### src/rtl/hazard_pkg.sv
// Shared hazard-unit types and constants; the forwarding unit imports the FWD_* selects too.
package hazard_pkg;

    typedef enum logic {
        ST_RUN  = 1'b0,
        ST_WAIT = 1'b1
    } state_t;

    localparam logic [4:0] REG_ZERO = 5'd0;

    // One-hot operand-source selects for the forwarding muxes.
    localparam logic [2:0] FWD_REG    = 3'b001;
    localparam logic [2:0] FWD_EX_MEM = 3'b010;
    localparam logic [2:0] FWD_MEM_WB = 3'b100;

endpackage

### src/rtl/mem_wait_timer.sv
// Data-memory freeze sequencer: holds the MEM stage for MEM_LAT cycles per access,
// raising freeze for the first MEM_LAT-1 of them.
module mem_wait_timer
    import hazard_pkg::*;
#(
    parameter int MEM_LAT = 2
) (
    input  logic clk,
    input  logic rst,
    input  logic start,
    output logic freeze
);

    localparam int CNT_W = (MEM_LAT > 2) ? $clog2(MEM_LAT) : 1;
    localparam logic [CNT_W-1:0] CNT_LOAD = CNT_W'((MEM_LAT > 2) ? (MEM_LAT - 2) : 0);
    localparam bit FREEZE_EN = (MEM_LAT > 1);

    state_t           state_q, state_d;
    logic [CNT_W-1:0] cnt_q, cnt_d;

    always_ff @(posedge clk) begin
        if (rst) begin
            state_q <= ST_RUN;
            cnt_q   <= '0;
        end else begin
            state_q <= state_d;
            cnt_q   <= cnt_d;
        end
    end

    // start is ignored in WAIT so the access being held cannot retrigger itself.
    always_comb begin
        state_d = state_q;
        cnt_d   = cnt_q;
        freeze  = 1'b0;
        case (state_q)
            ST_RUN: begin
                if (start && FREEZE_EN) begin
                    freeze  = 1'b1;
                    state_d = ST_WAIT;
                    cnt_d   = CNT_LOAD;
                end
            end
            ST_WAIT: begin
                if (cnt_q != '0) begin
                    freeze = 1'b1;
                    cnt_d  = cnt_q - CNT_W'(1);
                end else begin
                    state_d = ST_RUN;
                end
            end
            default: begin
                state_d = ST_RUN;
                cnt_d   = '0;
            end
        endcase
    end

endmodule

### src/rtl/hazard_stall_controller.sv
// Load-use / branch-operand stall and memory-freeze sequencer for the 5-stage MIPS pipeline.
// Define HAZARD_STATS_EN to add the Lu_Stall_Cnt / Br_Stall_Cnt / Freeze_Cnt counters.
module hazard_stall_controller
    import hazard_pkg::*;
#(
    parameter int MEM_LAT = 2,
    parameter int REG_W   = 5
) (
    input  logic             clk,
    input  logic             rst,
    input  logic [REG_W-1:0] Rs_IF_ID,
    input  logic [REG_W-1:0] Rt_IF_ID,
    input  logic             Uses_Rt_IF_ID,
    input  logic             Branch_ID,
    input  logic             Branch_Taken_ID,
    input  logic [REG_W-1:0] Rd_ID_EX,
    input  logic             Reg_Write_ID_EX,
    input  logic             Mem_Read_ID_EX,
    input  logic [REG_W-1:0] Rd_EX_MEM,
    input  logic             Mem_Read_EX_MEM,
    input  logic             Mem_Access_EX_MEM,
    output logic             PC_Write,
    output logic             IF_ID_Write,
    output logic             IF_ID_Flush,
    output logic             ID_EX_Bubble,
    output logic             EX_MEM_Write,
    output logic             MEM_WB_Bubble,
    output logic             Mem_Busy
`ifdef HAZARD_STATS_EN
    ,
    output logic [31:0]      Lu_Stall_Cnt,
    output logic [31:0]      Br_Stall_Cnt,
    output logic [31:0]      Freeze_Cnt
`endif
);

    // $0 is hardwired, so a producer writing it never creates a dependency.
    function automatic logic reg_match(
        input logic [REG_W-1:0] r,
        input logic [REG_W-1:0] rs,
        input logic [REG_W-1:0] rt,
        input logic             uses_rt
    );
        return (r != REG_W'(REG_ZERO)) && ((rs == r) || (uses_rt && (rt == r)));
    endfunction

    logic freeze;
    logic match_ex;
    logic match_mem;
    logic lu_hazard;
    logic br_hazard;
    logic stall;

    mem_wait_timer #(
        .MEM_LAT (MEM_LAT)
    ) u_mem_wait_timer (
        .clk    (clk),
        .rst    (rst),
        .start  (Mem_Access_EX_MEM),
        .freeze (freeze)
    );

    always_comb begin
        match_ex  = reg_match(Rd_ID_EX, Rs_IF_ID, Rt_IF_ID, Uses_Rt_IF_ID);
        match_mem = reg_match(Rd_EX_MEM, Rs_IF_ID, Rt_IF_ID, Uses_Rt_IF_ID);
        lu_hazard = Mem_Read_ID_EX && match_ex;
        br_hazard = Branch_ID && ((Reg_Write_ID_EX && match_ex) ||
                                  (Mem_Read_EX_MEM && match_mem));
        stall     = (lu_hazard || br_hazard) && !freeze;
    end

    // A freeze outranks everything: ID/EX holds through EX_MEM_Write, so no bubble is injected.
    always_comb begin
        PC_Write      = 1'b1;
        IF_ID_Write   = 1'b1;
        IF_ID_Flush   = 1'b0;
        ID_EX_Bubble  = 1'b0;
        EX_MEM_Write  = 1'b1;
        MEM_WB_Bubble = 1'b0;
        Mem_Busy      = 1'b0;
        if (freeze) begin
            PC_Write      = 1'b0;
            IF_ID_Write   = 1'b0;
            EX_MEM_Write  = 1'b0;
            MEM_WB_Bubble = 1'b1;
            Mem_Busy      = 1'b1;
        end else if (stall) begin
            PC_Write     = 1'b0;
            IF_ID_Write  = 1'b0;
            ID_EX_Bubble = 1'b1;
        end else begin
            IF_ID_Flush = Branch_Taken_ID;
        end
    end

`ifdef HAZARD_STATS_EN
    logic [31:0] lu_cnt_q, lu_cnt_d;
    logic [31:0] br_cnt_q, br_cnt_d;
    logic [31:0] frz_cnt_q, frz_cnt_d;
    logic        lu_active;
    logic        br_active;

    // Only hazards that actually steer the pipeline are counted; masked ones are not.
    always_comb begin
        lu_active = lu_hazard && !freeze;
        br_active = br_hazard && !freeze;
        lu_cnt_d  = lu_cnt_q + {31'd0, lu_active};
        br_cnt_d  = br_cnt_q + {31'd0, br_active};
        frz_cnt_d = frz_cnt_q + {31'd0, freeze};
    end

    always_ff @(posedge clk) begin
        if (rst) begin
            lu_cnt_q  <= '0;
            br_cnt_q  <= '0;
            frz_cnt_q <= '0;
        end else begin
            lu_cnt_q  <= lu_cnt_d;
            br_cnt_q  <= br_cnt_d;
            frz_cnt_q <= frz_cnt_d;
        end
    end

    assign Lu_Stall_Cnt = lu_cnt_q;
    assign Br_Stall_Cnt = br_cnt_q;
    assign Freeze_Cnt   = frz_cnt_q;
`endif

endmodule

### config.mk
export PLATFORM = asap7
export DESIGN_NAME = hazard_stall_controller
export DESIGN_NICKNAME = d
export VERILOG_FILES = /design/src/rtl/hazard_pkg.sv /design/src/rtl/mem_wait_timer.sv /design/src/rtl/hazard_stall_controller.sv
export SDC_FILE = /design/constraint.sdc
export NUM_CORES = 1
export LEC_CHECK = 0
export BUFFER_PORTS_ARGS = -buffer_cell BUFx2_ASAP7_75t_R
export CORE_AREA = 1 1 5.1 5.3
export CORNER = TC
export DETAILED_ROUTE_END_ITERATION = 16
export DIE_AREA = 0 0 6.1 6.3
export PLACE_DENSITY = 0.69
export SLEW_MARGIN = 10
export SYNTH_ARGS = -nofsm -noshare
export SYNTH_HDL_FRONTEND = slang
export SYNTH_SLANG_ARGS = --single-unit
### constraint.sdc
# times in ps, capacitances in fF
create_clock -name clk -period 590 [get_ports clk]
set_clock_uncertainty 15 [all_clocks]
set_input_delay 118 -clock clk [delete_from_list [all_inputs] [get_ports clk]]
set_output_delay 118 -clock clk [all_outputs]
set_load 0.5 [all_outputs]
# After elaboration in Yosys (flattened, before gate mapping)
# Index checks and enable logic that the tools add are counted.
totals:
  reg_bits: 2
  word_cells: 39
  mem_count: 0
  out_inout_bits: 7
  latchBits: 0
  mem_bits_rw: 0
  inputBits: 29
  rom_bits: 0
op_classes:
  magnitude_cmp: 0
  n_eq_ne: 5
  reduce_logical: 16
  div_mod_pow: 0
  n_addsub: 1
  n_bitwise: 1
  shift: 0
  mux: 14
  multipliers: 0
op_table:
  columns: ["cell", "n"]
  rows:
  - ["== test 5 bit", 4]
  - ["two-way mux 1 bit", 12]
  - ["nonzero test 5 bit", 2]
  - ["logical AND 1 bit", 9]
  - ["logical OR 1 bit", 4]
  - ["one-hot mux 1 bit (2 select lines)", 2]
  - ["!= test 2 bit (second input constant)", 1]
  - ["zero test 1 bit", 1]
  - ["NOT 1 bit", 1]
  - ["subtractor 1 bit (second input constant)", 1]

# Longest topological paths before layout
# Gate-level depths: netlist (run 1).
depth:
  ltp_word: 11
  depth_mapped: 6
  ltp_nobuf: 5

# Hierarchy
# Synthesis (run 1) repeated with hierarchy kept, for this count alone.
hier_totals:
  hier_cells: 45
  area_unflattened_um2: 6.182
modules_own_cells:
  columns: ["mod", "cells_per_inst", "area_each_um2", "n_inst"]
  rows:
  - ["hazard_stall_controller", 41, 5.555, 1]
  - ["mem_wait_timer", 4, 0.627, 1]

# Worst setup path before layout (run 1)
# Ideal clock, no wire load.
synth_timing:
  kind: "input-to-output"
  from: "input port Rd_ID_EX[1]"
  to: "output port PC_Write"
  arrival_time_ps: 264.3
  setup_slack_ps: 192.7
  t_required_ps: 457.0
  path_stages: 6
  n_path_buf: 1
  cell_sequence: "XNOR2x2 > AND5x1 > AO21x1 > AO32x2 > NOR2x1 > BUFx2"
synth_via:
  elab_chain_cells: 11
  elab_cells_between_ends: 14
  classes_between: "eq/ne (2); mux (2); reduce/logical (10)"
synth_rtl:
  columns: ["item", "line_no", "rtl"]
  rows:
  - ["start: declaration", "hazard_stall_controller.sv:16", "input logic [REG_W-1:0] Rd_ID_EX,"]
  - ["== test 5 bit", "hazard_stall_controller.sv:44", "return (r != REG_W'(REG_ZERO)) && ((rs == r) || (uses_rt && (rt == r)));"]
  - ["logical AND 1 bit", "hazard_stall_controller.sv:44", null]
  - ["logical OR 1 bit", "hazard_stall_controller.sv:44", null]
  - ["logical AND 1 bit (*)", "hazard_stall_controller.sv:44", null]
  - ["logical AND 1 bit", "hazard_stall_controller.sv:67", "br_hazard = Branch_ID && ((Reg_Write_ID_EX && match_ex) ||"]
  - ["logical OR 1 bit", "hazard_stall_controller.sv:67", null]
  - ["logical AND 1 bit", "hazard_stall_controller.sv:67", null]
  - ["logical OR 1 bit (*)", "hazard_stall_controller.sv:69", "stall = (lu_hazard || br_hazard) && !freeze;"]
  - ["logical AND 1 bit (*)", "hazard_stall_controller.sv:69", null]
  - ["two-way mux 1 bit (*) (2 in series)", null, null]
  - ["end: declaration", "hazard_stall_controller.sv:22", "output logic PC_Write,"]
# Every way passes the cells marked *; elsewhere a longest branch is shown, timed or not.

# Worst setup path in the final report (run 1)
layout_timing:
  from: "input port Rd_EX_MEM[2]"
  to: "output port ID_EX_Bubble"
layout_via:
  elab_chain_cells: 11
  elab_cells_between_ends: 13
  classes_between: "eq/ne (2); mux (2); reduce/logical (9)"
layout_rtl:
  columns: ["item", "line_no", "rtl"]
  rows:
  - ["start: declaration", "hazard_stall_controller.sv:19", "input logic [REG_W-1:0] Rd_EX_MEM,"]
  - ["== test 5 bit", "hazard_stall_controller.sv:44", null]
  - ["logical AND 1 bit", "hazard_stall_controller.sv:44", null]
  - ["logical OR 1 bit", "hazard_stall_controller.sv:44", null]
  - ["logical AND 1 bit (*)", "hazard_stall_controller.sv:44", null]
  - ["logical AND 1 bit (*)", "hazard_stall_controller.sv:68", "(Mem_Read_EX_MEM && match_mem));"]
  - ["logical OR 1 bit (*)", "hazard_stall_controller.sv:67", null]
  - ["logical AND 1 bit (*)", "hazard_stall_controller.sv:67", null]
  - ["logical OR 1 bit (*)", "hazard_stall_controller.sv:69", null]
  - ["logical AND 1 bit (*)", "hazard_stall_controller.sv:69", null]
  - ["two-way mux 1 bit (*)", "hazard_stall_controller.sv:87", "end else if (stall) begin"]
  - ["two-way mux 1 bit (*)", "hazard_stall_controller.sv:81", "if (freeze) begin"]
  - ["end: declaration", "hazard_stall_controller.sv:25", "output logic ID_EX_Bubble,"]
# Marked as above.

==> run_results.csv, run 1 <==
group,metric,value,unit
floorplan,initial_utilization,35.3,%
layout,drive_gt1_share,67.1,%
clock_network,cts_resized,0,
setup_path,r2r_setup_slack,470,ps
layout,antenna_cells,0,
setup_path,crit_end,"ID_EX_Bubble",
logic_synthesis,ys_warn_count,1,
floorplan,coreArea,16.4,sq um
clock_network,clk_latency,0.03,ps
sta,tns,0,ps
route,avgViaCountPerCell,4.87,
setup_path,worst-endpoint-arrival,297,ps
power_and_ir_drop,swShare,32.4,%
logic_synthesis,synth-seq-cells,1,
place,dp_hpwl,134,um
layout,nNetsFinal,107,
worst_hold_path,min_path_type,"reg -> reg",
power_and_ir_drop,combPwrFrac,86.3,%
global_routing,grt_max_degree,6,
layout,reg_top3,"u_mem_wait_timer.state_q: 1 flops",
route,route.vias.total,516,
layout,multi_input_area,5.31,sq um
sta,tightest_slew,48.6,ps
sta,max_freq,2.32,GHz
sta,max-slew-margin-rel,84.8,%
floorplan,io_pins,36,
sta,timing.final.max_slew_violations,0,
sta,fin_crit,430,ps
global_routing,grt_overflow_total,0,
setup_path,critPathMaxFanout,3,
power_and_ir_drop,p_int,0.0000109,W
setup_path,startpoint_type,"primary input",
place,dpl.cell_count,106,
power_and_ir_drop,leakage,6.80,nW
power_and_ir_drop,peakVddDrop,0.517,mV
power_and_ir_drop,p_sw,0.00000524,W
route,dr.pass1.iters,1,
layout,register_area,0.292,sq um
clock_network,cts_hold_buf,0,
route,drc,0,
power_and_ir_drop,seq_power_share,13.7,%
logic_synthesis,synthCells,43,
sta,setup_viol,0,
setup_path,r2r_cells,2,
logic_synthesis,yosysSeqAreaShare,5.04,%
setup_path,r2r_end,"u_mem_wait_timer.state_q$_SDFF_PP0_",
layout,top_register,"u_mem_wait_timer.state_q",
floorplan,rows,15,
layout,largest_register_ffs,1,
global_routing,grt_pass1_wl,220,um
place,gp_congestion,0.484,
layout,syn2layout_area_growth,56.7,%
clock_network,cts_setup_buffers,0,
setup_path,cp.required,457,ps
logic_synthesis,syn_nets,72,
job,max_cap_viol_count,0,
route,ant_nets,0,
logic_synthesis,syn_avg_cell_area,0.135,sq um
layout,n_fill_cell,111,
layout,stdcell_count,106,
setup_path,startpoint,"Rd_EX_MEM[2]",
global_routing,grt_usage,4.31,%
sta,finalHoldViolations,0,
floorplan,die_width,6.10,um
place,io_buffers,35,
sta,rsz0062_at_grt,"no",
route,wirelength,135,um
route,wire_per_inst,1.27,um
logic_synthesis,syn_area,5.79,sq um
sta,period_share,72.9,%
power_and_ir_drop,p_clk_share,0,%
floorplan,die_h,6.30,um
clock_network,clkTransAtPathRegs,0.1,ps
setup_path,regToRegStartpoint,"u_mem_wait_timer.state_q$_SDFF_PP0_",
route,drt-initial-drc-count,0,
setup_path,end_kind,"output port",
floorplan,dieArea,38.4,sq um
power_and_ir_drop,power_density,1780,mW/mm^2
global_routing,grt_pass1_vias,568,
logic_synthesis,yosysUniqueCellTypes,16,
setup_path,crit_type,"in -> out",
run_status,status,"finished, final reports clean",
-- cells in the mapped netlist --
library cell,count,area share (%)
AND2x2,2,3.0
AND2x4,1,2.5
AND3x1,1,1.5
AND4x1,2,3.5
AND5x1,2,4.0
AO21x1,3,4.5
AO32x2,1,2.3
BUFx2,2,2.5
DFFHQNx1,1,5.0
INVx1,1,0.76
NAND2x1,2,3.0
NOR2x1,2,3.0
NOR2x2,1,2.5
OR5x1,2,4.0
XNOR2x1,9,27
XNOR2x2,11,30
-- per-stage QoR --
stage / area (sq um) / setup slack (ps) / power, W / hold WS [ps] / util, %
finish: 9.07 / 160 / 0.0000162 / 58.4 / 55.3
global route: 9.07 / 156 / 0.0000168 / 62.3 / 55.3
CTS: 9.07 / 159 / 0.0000163 / 60.0 / 55.3
detailed placement: 9.07 / 159 / 0.0000163 / 59.6 / 55.3
global placement: 9.07 / 160 / 0.0000162 / 58.7 / 55.3
floorplan: 5.79 / 193 / 0.0000100 / 55.5 / -
-- critical path, stage by stage --
cell and delay, ps:
BUFx2 20, XNOR2x2 36, AND4x1 18, AO21x1 21, AO32x2 44, AND2x4 23
BUFx2 17
-- placed cells by master, fill, tap and decap left out --
cell type  instances
NOR2x1             2
AND2x2             2
XNOR2x1            9
AND2x4             1
NAND2x1            2
BUFx2             35
AND5x1             2
DFFHQNx1           1
AND3x1             1
NOR2x2             1
AO21x1             3
INVx1              1
AND4x1             2
XNOR2x2           11
AO32x2             1
OR5x1              2
-- power groups by stage --
stage / clock [W] / combinational, W / sequential, W
after floorplan: 0 / 0.00000779 / 0.00000222
after global placement: 0 / 0.0000140 / 0.00000222
after detailed placement: 0 / 0.0000141 / 0.00000222
after CTS: 0 / 0.0000141 / 0.00000222
after global routing: 0 / 0.0000146 / 0.00000222
final: 0 / 0.0000139 / 0.00000222
-- layer usage --
metal  track usage, %  wire length (um)
M2               7.68                41
M3               7.89                54
M4               2.98                23
M5               2.83                15
M6                  0                 0
M7                  0                 0
-- kinds of logic (layout without fill, tap and decap cells) --
logic type | Yosys count | count (layout) | synth area share (%)
AO/OA/AOI/OAI | 4 | 4 | 6.80
XOR/XNOR | 20 | 20 | 57.7
buffers and inverters | 3 | 36 | 3.27
flip-flops | 1 | 1 | 5.04
AND/OR/NAND/NOR | 15 | 15 | 27.2
-- worst min-delay path by stage --
stage | from | slack, ps | cells past startpoint | to
3_3_place_gp | u_mem_wait_timer.state_q$_SDFF_PP0_ | 59 | 2 | u_mem_wait_timer.state_q$_SDFF_PP0_
4_1_cts | u_mem_wait_timer.state_q$_SDFF_PP0_ | 60 | 2 | u_mem_wait_timer.state_q$_SDFF_PP0_
5_1_grt | u_mem_wait_timer.state_q$_SDFF_PP0_ | 62 | 2 | u_mem_wait_timer.state_q$_SDFF_PP0_
6_report | u_mem_wait_timer.state_q$_SDFF_PP0_ | 58 | 2 | u_mem_wait_timer.state_q$_SDFF_PP0_
2_1_floorplan | u_mem_wait_timer.state_q$_SDFF_PP0_ | 56 | 2 | u_mem_wait_timer.state_q$_SDFF_PP0_
3_5_place_dp | u_mem_wait_timer.state_q$_SDFF_PP0_ | 60 | 2 | u_mem_wait_timer.state_q$_SDFF_PP0_
-- final cells by class --
cell class                 count  area share (%)
sequential                     1            3.22
inverter                       1           0.482
tap                           30            9.65
timing repair buffer          35            28.1
multi-input combinational     39            58.5
Power figures use the tool's default switching activity.
==> run 2: changes to the inputs <==
- clock period: 590 -> 410 ps (I/O delays scaled with it)
==> run 2 against run 1 <==
Against the previous run:
- sequential share of layout area unchanged
- worst setup slack got worse by 110 ps
- cell count unchanged
- sequential cell count unchanged
- first-iteration DRC count increased by 4
- core utilization unchanged
- power increased by 43%
- wire length decreased by 3.7%
==> run_results.csv, run 2 (synthesis gave the netlist of run 1 again) <==
group,metric,value,unit
route,drc,0,
layout,reg_top3,"u_mem_wait_timer.state_q: 1 flops",
route,dr.pass1.iters,2,
sta,finalHoldViolations,0,
setup_path,slowest_delay,43,ps
layout,n_fill_cell,101,
route,ant_nets,0,
floorplan,rows,15,
route,avgViaCountPerCell,4.72,
job,max_cap_viol_count,0,
sta,timing.final.max_slew_violations,0,
sta,period_share,87.2,%
sta,worst_hold_slack,58.3,ps
power_and_ir_drop,leakage,6.80,nW
layout,most-common-layout-cells,"35 x BUFx2, 11 x XNOR2x2, 9 x XNOR2x1, 3 x AO21x1",
setup_path,end_kind,"output port",
layout,top_register,"u_mem_wait_timer.state_q",
setup_path,regToRegStartpoint,"u_mem_wait_timer.state_q$_SDFF_PP0_",
sta,tns,0,ps
clock_network,cts_resized,0,
global_routing,grt_overflow_total,0,
worst_hold_path,hold_depth,2,
floorplan,dieArea,38.4,sq um
place,dp_hpwl,131,um
global_routing,grt_usage,4.33,%
clock_network,cts_hold_buf,0,
sta,setup_viol,0,
route,drt-initial-drc-count,4,
floorplan,io_pins,36,
place,io_buffers,35,
setup_path,crit_type,"in -> out",
setup_path,crit_path_cell_trace,"BUFx2 > XNOR2x2 > AND4x1 > AO21x1 > AO32x2 > AND2x4 > BUFx2",
place,gp_congestion,0.483,
sta,max-slew-margin-rel,84.9,%
layout,antenna_cells,0,
route,route.vias.total,500,
sta,rsz0062_at_grt,"no",
setup_path,r2r_cells,2,
layout,stdcell_count,106,
run_status,status,"finished, final reports clean",
layout,syn2layout_area_growth,56.7,%
layout,layout_commonest_cell,"BUFx2",
place,postPlaceCellArea,9.07,sq um
setup_path,r2r_setup_slack,290,ps
layout,drive_gt1_share,67.1,%
setup_path,cp.required,313,ps
clock_network,clkTransAtPathRegs,0.1,ps
global_routing,grt_pass1_wl,224,um
sta,max_freq,2.80,GHz
route,wire_per_inst,1.23,um
floorplan,initial_utilization,35.3,%
route,wirelength,130,um
setup_path,worst-endpoint-arrival,261,ps
setup_path,path_common_cell,"BUFx2",
setup_path,crit_slowest_cell,"AO32x2",
layout,largest_register_ffs,1,
clock_network,clk_latency,0.03,ps
power_and_ir_drop,power_density,2550,mW/mm^2
setup_path,startpoint_type,"primary input",
place,dpl.cell_count,106,
global_routing,grt_pass1_vias,571,
setup_path,critPathMaxFanout,3,
layout,nNetsFinal,107,
layout,design_area,9.07,sq um
floorplan,coreArea,16.4,sq um
sta,tightest_slew,48.2,ps
floorplan,die_h,6.30,um
setup_path,r2r_end,"u_mem_wait_timer.state_q$_SDFF_PP0_",
sta,fin_crit,357,ps
floorplan,die_width,6.10,um
power_and_ir_drop,peakVddDrop,0.917,mV
worst_hold_path,timing.hold.worst.start,"u_mem_wait_timer.state_q$_SDFF_PP0_",
clock_network,cts_setup_buffers,0,
worst_hold_path,hold_path_end,"u_mem_wait_timer.state_q$_SDFF_PP0_",
worst_hold_path,min_path_type,"reg -> reg",
global_routing,grt_max_degree,6,
run 2: cell counts in the layout (fill, tap and decap cells not counted):
No cell type changed its count.
run 2: report_power, final:
part           leakage [nW]  switching, W   total (W)  internal (W)
sequential            0.227  0.0000000674  0.00000319    0.00000313
clock                     0             0           0             0
combinational          6.57    0.00000739   0.0000200     0.0000126
total                  6.80    0.00000746   0.0000232     0.0000157
run 2: per-stage QoR:
stage	utilization, %	power (W)	setup WS (ps)
final	55.3	0.0000232	52.5
after global routing	55.3	0.0000241	47.5
after global placement	55.3	0.0000233	51.8
after detailed placement	55.3	0.0000233	51.4
after CTS	55.3	0.0000234	51.4
after floorplan	-	0.0000144	84.7
run 2: final cells by class:
| cell class | instances | area, sq um | area share (%) |
|---|---|---|---|
| inverter | 1 | 0.0437 | 0.482 |
| multi-input combinational | 39 | 5.31 | 58.5 |
| sequential | 1 | 0.292 | 3.22 |
| tap | 30 | 0.875 | 9.65 |
| timing repair buffer | 35 | 2.55 | 28.1 |
run 2: how the worst max path moves through the flow:
| stage | from | to | slack, ps | cells past startpoint |
|---|---|---|---|---|
| 3_3_place_gp | Rd_EX_MEM[2] | ID_EX_Bubble | 52 | 7 |
| 4_1_cts | Rd_EX_MEM[2] | ID_EX_Bubble | 51 | 7 |
| 5_1_grt | Rs_IF_ID[3] | ID_EX_Bubble | 47 | 7 |
| 2_1_floorplan | Rd_ID_EX[1] | PC_Write | 85 | 6 |
| 6_report | Rd_EX_MEM[2] | ID_EX_Bubble | 53 | 7 |
| 3_5_place_dp | Rd_EX_MEM[2] | ID_EX_Bubble | 51 | 7 |
run 2: routing by layer:
metal / vias up / track usage [%] / wire length [um]
M7: - / 0 / 0
M6: 0 / 0 / 0
M5: 0 / 2.39 / 13
M4: 13 / 2.52 / 24
M3: 42 / 8.30 / 52
M2: 240 / 8.11 / 40
M1: 205 / - / -
run 2: worst max-delay path, delay by kind of cell:
kind	cells	cell delay, ps
buffers and inverters	2	37
AND/OR/NAND/NOR	2	41
XOR/XNOR	1	36
AO/OA/AOI/OAI	2	64
==> run 3: changes to the inputs <==
--- a/config.mk
+++ b/config.mk
@@ -12,3 +12,3 @@
 export DIE_AREA = 0 0 6.1 6.3
-export PLACE_DENSITY = 0.69
+export PLACE_DENSITY_LB_ADDON = 0.25
 export SLEW_MARGIN = 10
==> constraint.sdc (replaced) <==
# times in ps, capacitances in fF
create_clock -name clk -period 410 [get_ports clk]
set_clock_uncertainty 15 [all_clocks]
set_input_delay 20.5 -clock clk [delete_from_list [all_inputs] [get_ports clk]]
set_output_delay 20.5 -clock clk [all_outputs]
set_load 0.5 [all_outputs]
==> run 3 against run 2 <==
Against the previous run:
- sequential power about the same
- critical path depth unchanged
- hold slack worse by 39 ps
- die area unchanged
- power up 0.12%
- via count down 0.40%
- critical path type unchanged
- largest cell class unchanged
==> run_results.csv, run 3 (synthesis gave the netlist of run 1 again) <==
group,metric,value,unit
setup_path,slowest_delay,42,ps
route,dr.pass1.iters,2,
setup_path,startpoint,"Rd_ID_EX[1]",
global_routing,grt_overflow_total,0,
layout,design_area,9.07,sq um
global_routing,grt_usage,4.23,%
place,postPlaceCellArea,9.07,sq um
setup_path,r2r_setup_slack,290,ps
worst_hold_path,hold_path_end,"u_mem_wait_timer.state_q$_SDFF_PP0_",
clock_network,cts_setup_buffers,0,
sta,timing.final.max_slew_violations,0,
worst_hold_path,hold_depth,2,
layout,syn2layout_area_growth,56.7,%
global_routing,grt_max_degree,6,
power_and_ir_drop,peakVddDrop,0.753,mV
route,route.vias.total,498,
sta,tightest_slew,48.1,ps
route,drc,0,
sta,finalHoldViolations,0,
place,place_ws,174,ps
setup_path,cp.required,375,ps
global_routing,grt_pass1_wl,215,um
power_and_ir_drop,combPwrFrac,86.2,%
layout,register_area,0.292,sq um
setup_path,path_common_cell,"BUFx2",
clock_network,cts_resized,0,
layout,most-common-layout-cells,"35 x BUFx2, 11 x XNOR2x2, 9 x XNOR2x1, 3 x AO21x1",
floorplan,coreArea,16.4,sq um
power_and_ir_drop,p_clk_share,0,%
layout,multi_input_area,5.31,sq um
sta,max_freq,4.26,GHz
job,max_cap_viol_count,0,
layout,antenna_cells,0,
power_and_ir_drop,leakage,6.80,nW
worst_hold_path,min_path_type,"in -> reg",
layout,layout_commonest_cell,"BUFx2",
floorplan,initial_utilization,35.3,%
route,wire_per_inst,1.23,um
place,dp_hpwl,131,um
layout,drive_gt1_share,67.1,%
sta,setup_viol,0,
run_status,status,"finished, final reports clean",
layout,nNetsFinal,107,
global_routing,grt_pass1_vias,592,
power_and_ir_drop,power_density,2560,mW/mm^2
sta,tns,0,ps
layout,largest_register_ffs,1,
setup_path,crit_path_cell_trace,"BUFx2 > XNOR2x2 > AND5x1 > AO21x1 > AO32x2 > AND2x4 > BUFx2",
setup_path,crit_slowest_cell,"AO32x2",
place,gp_congestion,0.463,
clock_network,clk_latency,0.03,ps
power_and_ir_drop,p_sw,0.00000748,W
route,wirelength,130,um
sta,fin_crit,235,ps
layout,n_fill_cell,115,
worst_hold_path,timing.hold.worst.start,"rst",
power_and_ir_drop,swShare,32.3,%
clock_network,cts_hold_buf,0,
floorplan,dieArea,38.4,sq um
setup_path,worst-endpoint-arrival,199,ps
layout,reg_top3,"u_mem_wait_timer.state_q: 1 flops",
power_and_ir_drop,seq_power_share,13.8,%
setup_path,r2r_cells,2,
floorplan,rows,15,
sta,period_share,57.3,%
power_and_ir_drop,p_int,0.0000157,W
floorplan,io_pins,36,
sta,max-slew-margin-rel,85.0,%
sta,rsz0062_at_grt,"no",
sta,setup_ws,175,ps
setup_path,startpoint_type,"primary input",
route,avgViaCountPerCell,4.70,
place,io_buffers,35,
floorplan,die_width,6.10,um
clock_network,clkTransAtPathRegs,0.1,ps
sta,worst_hold_slack,19.5,ps
floorplan,die_h,6.30,um
setup_path,critPathMaxFanout,3,
setup_path,end_kind,"output port",
layout,utilization,55.3,%
route,ant_nets,0,
setup_path,crit_type,"in -> out",
setup_path,regToRegStartpoint,"u_mem_wait_timer.state_q$_SDFF_PP0_",
setup_path,r2r_end,"u_mem_wait_timer.state_q$_SDFF_PP0_",
route,drt-initial-drc-count,4,
layout,top_register,"u_mem_wait_timer.state_q",
[run 3: stage by stage]
step / std cells / power (W)
floorplan: 43 / 0.0000144
global placement: 106 / 0.0000233
detailed placement: 106 / 0.0000234
CTS: 106 / 0.0000234
global route: 106 / 0.0000241
finish: 106 / 0.0000232
[run 3: final cells by class]
class,count,area share [%]
well taps,30,9.65
multi-input cells,39,58.5
flip-flops and latches,1,3.22
inverters,1,0.482
repair buffers,35,28.1
[run 3: metal layers]
layer	wire, um	GRT usage [%]	part of all wire (%)
M2	40	7.89	31
M3	52	7.89	40
M4	19	1.95	15
M5	17	3.16	13
M6	0	0	0
M7	0	0	0
[run 3: worst max-delay path, delay by kind of cell]
family | cells | cell delay [ps]
AO/OA/AOI/OAI | 2 | 63
AND/OR/NAND/NOR | 2 | 43
buffers and inverters | 2 | 36
XOR/XNOR | 1 | 36
[run 3: power by group through the flow]
stage	combinational, W	sequential (W)	clock [W]
2_1_floorplan	0.0000112	0.00000319	0
3_3_place_gp	0.0000201	0.00000319	0
3_5_place_dp	0.0000202	0.00000319	0
4_1_cts	0.0000202	0.00000319	0
5_1_grt	0.0000209	0.00000320	0
6_report	0.0000200	0.00000319	0
[run 3: worst max path at each step]
stage                   endpoint  slack, ps
floorplan               PC_Write        208
global placement    ID_EX_Bubble        176
detailed placement  ID_EX_Bubble        174
CTS                 ID_EX_Bubble        174
global route        ID_EX_Bubble        171
finish              ID_EX_Bubble        175
